### src/rtl/pov_pkg.sv
// Shared definitions for the POV column sequencer: ROM geometry,
// default column/frame split and the sequencer state encoding.
package pov_pkg;

   localparam int ROM_AWIDTH     = 11;
   localparam int ROM_DWIDTH     = 16;
   localparam int COL_BITS_DEF   = 7;
   localparam int FRAME_BITS_DEF = 4;

   typedef enum logic [1:0] {
      IDLE = 2'd0,
      SYNC = 2'd1,
      RUN  = 2'd2
   } state_t;

endpackage

### src/rtl/hall_sync_edge.sv
// Hall index conditioning: two-flop synchronizer followed by a
// rising-edge detector that yields a single-cycle pulse.
module hall_sync_edge (
   input  logic clk,
   input  logic rst_n,
   input  logic async_in,
   output logic pulse
);

   logic [2:0] sync_q;
   logic [2:0] sync_d;

   // Shift the raw input through the synchronizer and one history stage.
   always_comb begin
      sync_d = {sync_q[1:0], async_in};
   end

   // Synchronizer and history flops.
   always_ff @(posedge clk) begin
      if (!rst_n) begin
         sync_q <= '0;
      end else begin
         sync_q <= sync_d;
      end
   end

   assign pulse = sync_q[1] & ~sync_q[2];

endmodule

### src/rtl/pov_column_sequencer.sv
// POV column sequencer: measures the revolution period from the hall
// index and issues one ROM read per column slot at address {frame, col}.
// Build option POV_MIRROR_EN reverses the column field of the address.
module pov_column_sequencer
   import pov_pkg::*;
#(
   parameter int COL_BITS    = COL_BITS_DEF,
   parameter int FRAME_BITS  = FRAME_BITS_DEF,
   parameter int PER_W       = 24,
   parameter int MIN_COL_PER = 4
) (
   input  logic                  clk,
   input  logic                  rst_n,
   input  logic                  hall_in,
   input  logic [FRAME_BITS-1:0] frame_sel,
   output logic                  leer_rom,
   output logic [ROM_AWIDTH-1:0] dir_rom,
   output logic                  col_valid,
   output logic                  running
);

   localparam logic [PER_W-1:0] PER_MAX = '1;
   localparam logic [PER_W-1:0] PER_ONE = PER_W'(1);
   localparam logic [PER_W-1:0] MIN_CP  = PER_W'(MIN_COL_PER);
   localparam logic [COL_BITS:0] COL_ONE = (COL_BITS + 1)'(1);

   logic                  idx;
   state_t                state_q, state_d;
   logic [PER_W-1:0]      per_cnt_q, per_cnt_d;
   logic [PER_W-1:0]      period_q, period_d;
   logic [PER_W-1:0]      col_tmr_q, col_tmr_d;
   logic [COL_BITS:0]     col_q, col_d;
   logic [FRAME_BITS-1:0] frame_q, frame_d;
   logic                  leer_q, leer_d;
   logic [ROM_AWIDTH-1:0] dir_q, dir_d;
   logic                  col_valid_q, col_valid_d;
   logic                  running_q, running_d;

   logic [PER_W-1:0]      per_inc;
   logic [PER_W-1:0]      col_per;
   logic [PER_W-1:0]      new_col_per;
   logic                  per_sat;

   // Map a column index to the address column field (reversed when mirrored).
   function automatic logic [COL_BITS-1:0] col_map(input logic [COL_BITS-1:0] c);
`ifdef POV_MIRROR_EN
      return ~c;
`else
      return c;
`endif
   endfunction

   hall_sync_edge u_hall (
      .clk     (clk),
      .rst_n   (rst_n),
      .async_in(hall_in),
      .pulse   (idx)
   );

   assign per_inc     = per_cnt_q + PER_ONE;
   assign per_sat     = (per_cnt_q == PER_MAX);
   assign col_per     = period_q >> COL_BITS;
   assign new_col_per = per_inc >> COL_BITS;

   // Next-state logic: period measurement, lock decision and column pacing.
   always_comb begin
      state_d   = state_q;
      per_cnt_d = per_sat ? per_cnt_q : per_inc;
      period_d  = period_q;
      col_tmr_d = col_tmr_q;
      col_d     = col_q;
      frame_d   = frame_q;
      leer_d    = 1'b0;
      dir_d     = dir_q;

      if (idx) begin
         per_cnt_d = '0;
         period_d  = per_inc;
         frame_d   = frame_sel;
      end

      case (state_q)
         IDLE: begin
            if (idx) begin
               state_d = SYNC;
            end
         end
         SYNC, RUN: begin
            if (idx) begin
               // Restart at column 0 on every index, or drop lock if too fast.
               if (new_col_per >= MIN_CP) begin
                  state_d   = RUN;
                  leer_d    = 1'b1;
                  dir_d     = {frame_sel, col_map('0)};
                  col_d     = COL_ONE;
                  col_tmr_d = '0;
               end else begin
                  state_d = SYNC;
               end
            end else if (state_q == RUN && !col_q[COL_BITS]) begin
               if (col_tmr_q == col_per - PER_ONE) begin
                  leer_d    = 1'b1;
                  dir_d     = {frame_q, col_map(col_q[COL_BITS-1:0])};
                  col_d     = col_q + COL_ONE;
                  col_tmr_d = '0;
               end else begin
                  col_tmr_d = col_tmr_q + PER_ONE;
               end
            end
         end
         default: state_d = IDLE;
      endcase

      // A stalled rotor drops everything back to IDLE.
      if (per_sat && !idx) begin
         state_d = IDLE;
         leer_d  = 1'b0;
      end

      col_valid_d = leer_q;
      running_d   = (state_d == RUN);
   end

   // State and output registers.
   always_ff @(posedge clk) begin
      if (!rst_n) begin
         state_q     <= IDLE;
         per_cnt_q   <= '0;
         period_q    <= '0;
         col_tmr_q   <= '0;
         col_q       <= '0;
         frame_q     <= '0;
         leer_q      <= 1'b0;
         dir_q       <= '0;
         col_valid_q <= 1'b0;
         running_q   <= 1'b0;
      end else begin
         state_q     <= state_d;
         per_cnt_q   <= per_cnt_d;
         period_q    <= period_d;
         col_tmr_q   <= col_tmr_d;
         col_q       <= col_d;
         frame_q     <= frame_d;
         leer_q      <= leer_d;
         dir_q       <= dir_d;
         col_valid_q <= col_valid_d;
         running_q   <= running_d;
      end
   end

   assign leer_rom  = leer_q;
   assign dir_rom   = dir_q;
   assign col_valid = col_valid_q;
   assign running   = running_q;

endmodule
### config.mk
export PLATFORM = ihp-sg13g2
export DESIGN_NAME = pov_column_sequencer
export DESIGN_NICKNAME = d
export VERILOG_FILES = /design/src/rtl/pov_pkg.sv /design/src/rtl/hall_sync_edge.sv /design/src/rtl/pov_column_sequencer.sv
export SDC_FILE = /design/constraint.sdc
export NUM_CORES = 1
export LEC_CHECK = 0
export BUFFER_PORTS_ARGS = -buffer_cell sg13g2_buf_2
export CAP_MARGIN = 20
export CORE_MARGIN = 17
export CORE_UTILIZATION = 55
export DETAILED_ROUTE_END_ITERATION = 10
export PLACE_DENSITY_LB_ADDON = 0.05
export SLEW_MARGIN = 40
export SYNTH_ARGS = -nofsm -noshare
export SYNTH_HDL_FRONTEND = slang
export SYNTH_SLANG_ARGS = --single-unit
### constraint.sdc
create_clock -name clk -period 2.3 [get_ports clk]
set_input_delay 0.46 -clock clk [delete_from_list [all_inputs] [get_ports clk]]
set_output_delay 0.46 -clock clk [all_outputs]
set_load 0.05 [all_outputs]
==> flow_summary.yaml <==
run_status:
  result_of_the_run: "finished with violations"
  violations: "fanout limit"
synthesis:
  post-synth-top-count-cell: "dfrbpq_1"
  synth_flop_cell: "dfrbpq_1"
  yosys.cell_types.count: 35
  mappedNetlistArea_um2: 9870
  yosysWarnings: 1
  synthesis.area_per_instance_um2: 15.5
  ys_seq_elements: 95
  synth_top_cells_by_area: "dfrbpq_1, o21ai_1, nand2_1"
  synth-seq-area-share: 0.472
  synth_cells: 635
  synth_top_area_share: 0.472
  ys_top_cells_by_count: "dfrbpq_1, o21ai_1, nand2_1, nor2_1, a21oi_1"
  yosysTopAreaCell: "dfrbpq_1"
global_route:
  antenna_found_initial: 0
  grt_start_max_net_pins: 17
  grt_overflow_total: 0
  grt_pass1_vias: 4407
  grt_pass1_wl_mm: 26.6
  groute.usage.overall: 0.0795
  grt-busiest-layer: "Metal2"
  use_metal4: 0
  groute.layer.metal2.usage: 0.205
  grt.metal3_usage: 0.122
critical_path:
  timing.critical_path.slowest_cell_delay_ps: 270
  critical_path.max_fanout: 8
  critPathCaptureType: "flip-flop"
  path_cells: "or3_1 > buf_1 > nor4_1 > mux2_1 > mux2_1 > and4_1 > a21o_1 > buf_1 > o21ai_1 > a21o_1"
  required_time_of_the_worst_setup_path_ps: 2520
  timing_worst_setup_path_type: "reg -> reg"
  critical_path_top_delay_cell: "nor4_1"
  worst-endpoint-arrival_ps: 2210
  cp-start-kind: "flip-flop"
routing:
  post_drt_wl_per_cell_um: 21.1
  drt_pre_antenna_iters: 4
  drt_first_iter_violations: 235
  vias: 4367
  vias_per_cell: 5.84
  post-route-drc-count: 0
  postRouteAntennaNets: 0
  wire_length_after_detailed_routing_mm: 15.8
cells_and_area:
  drive_above_1_share: 0.0615
  antenna_cells_inserted: 0
  area_growth_pct: 10.1
  nets_final: 756
  finish.cell_count_without_fillers: 748
  utilization: 0.634
  layout.cell_area.non_filler_um2: 10900
  nFillCells: 929
clocking:
  ctsLongestPathBuffers: 2
  cts_num_sinks: 95
  post-cts-setup-buffers: 0
  cts.repair.resized: 0
  cts-root-buf: "buf_4"
  cts-htree-levels: 4
  insertion_delay_ps: 340
  cts.hold.buffers_added: 0
  cts-buffers-inserted: 17
  tritoncts_clock_tree: "done"
  clk_pin_slew_ps: 40
floorplanning:
  floorplan.io_pins: 21
  die_outline_area_um2: 28200
  rows: 34
  chipWidth_um: 168
  fp.dieH_um: 168
  initial_core_util: 0.576
  num_tap_cells: 0
  design.core.area_um2: 17100
placement:
  gp_routability_congestion: 0.467
  dpl_worst_slack_ps: 347
  dp.cells: 730
  place.detailed.hpwl_mm: 12.3
  portBuffers: 20
  dpl_cell_area_um2: 10500
timing:
  max_fanout_violation_count: 1
  tightest_slew_ps: 392
  setup-violations-final: 0
  timing.setup.tns_ps: 0
  final_min_period_ps: 1990
  part_of_the_cycle_the_worst_path_needs: 0.863
  drv_slew: 0
  rsz_0062_raised_after_global_routing: "false"
  slew_headroom: 0.844
  fin_worst_hold_slack_ps: 263
  hold_violations: 0
  setup_ws_ps: 314
  max_freq_mhz: 504
  worst_clock_skew_ps: 9.94
power:
  power.static_leakage_nw: 429
  irDropWorstVdd_uv: 5210
  report.power.total_mw: 3.27
  power.density_cell_area_nw_per_um2: 301
flow_run:
  maxCapViolations: 0
worst_hold_path:
  hold_path_class: "reg -> reg"
## cell families (layout without fill, tap and decap cells)
kind of cell    count (synthesis)  count (layout)  share of synthesized area
buf+inv                        84             103                     0.0682
other cells                     1              95                   0.000735
flops                          95              95                      0.472
compound gates                129             129                      0.128
simple gates                  280             280                      0.260
mux                             9               9                     0.0165
xor+xnor                       37              37                     0.0544
## final cells by class
cell class / instances / area, µm² / share of cell area
Sequential cell: 95 / 4650 / 0.428
Clock buffer: 17 / 392 / 0.0361
Inverter: 33 / 180 / 0.0165
Timing Repair Buffer: 52 / 414 / 0.0381
Multi-Input combinational cell: 455 / 4540 / 0.417
Tie cell: 95 / 689 / 0.0634
Clock inverter: 1 / 5.44 / 0.000501
## power by group
group          switching [mW]  internal [mW]
clock                   0.410          0.526
sequential            0.00688           2.25
combinational          0.0573         0.0214
## layout by cell type (no fill, tap or decap)
cell type  instances
a21o_1            18
a21oi_1           37
a221oi_1           3
a22oi_1            9
and2_1            24
and3_1             8
and4_1             7
buf_1             32
buf_2             20
buf_4              1
buf_8             16
dfrbpq_1          95
inv_1             34
mux2_1             9
nand2_1           61
nand2_2            2
nand2b_1          12
nand3_1           32
nand3b_1           3
nand4_1           23
nor2_1            48
nor2_2             3
nor2b_1            5
nor2b_2            1
nor3_1            19
nor3_2             2
nor4_1            12
nor4_2             1
o21ai_1           62
or2_1              7
or3_1              6
or4_1              4
tiehi             95
xnor2_1           17
xor2_1            20
## final timing paths
check / start / endpoint / slack, ps / cells past startpoint
max: period_q[7] / col_tmr_q[6] / 310 / 10
min: u_hall.sync_q[0] / u_hall.sync_q[1] / 260 / 1
max reg2reg: period_q[7] / col_tmr_q[6] / 310 / 10
min reg2reg: u_hall.sync_q[0] / u_hall.sync_q[1] / 260 / 1
## critical path, delay by kind of cell, from the launching register on
family | cells | cell delay [ps]
AOI/OAI and AO/OA | 3 | 420
buffers and inverters | 2 | 330
DFF | 1 | 200
muxes | 2 | 270
and+or+nand+nor | 3 | 650
## state kept, by name, summed over array words and instances, names as in the netlist
name and count:
state_q 2, per_cnt_q 24, col_valid 1, col_tmr_q 24
period_q 17, frame_q 4, col_q 8, leer_rom 1
u_hall.sync_q 3, dir_rom 11
## routing by layer
layer / vias up / routed length [µm] / share of wire
Metal3: 85 / 6710 / 0.42
Metal5: - / 0 / 0
Metal1: 2380 / - / -
Metal4: 0 / 572 / 0.036
Metal2: 1902 / 8520 / 0.54
Power figures use the tool's default switching activity.
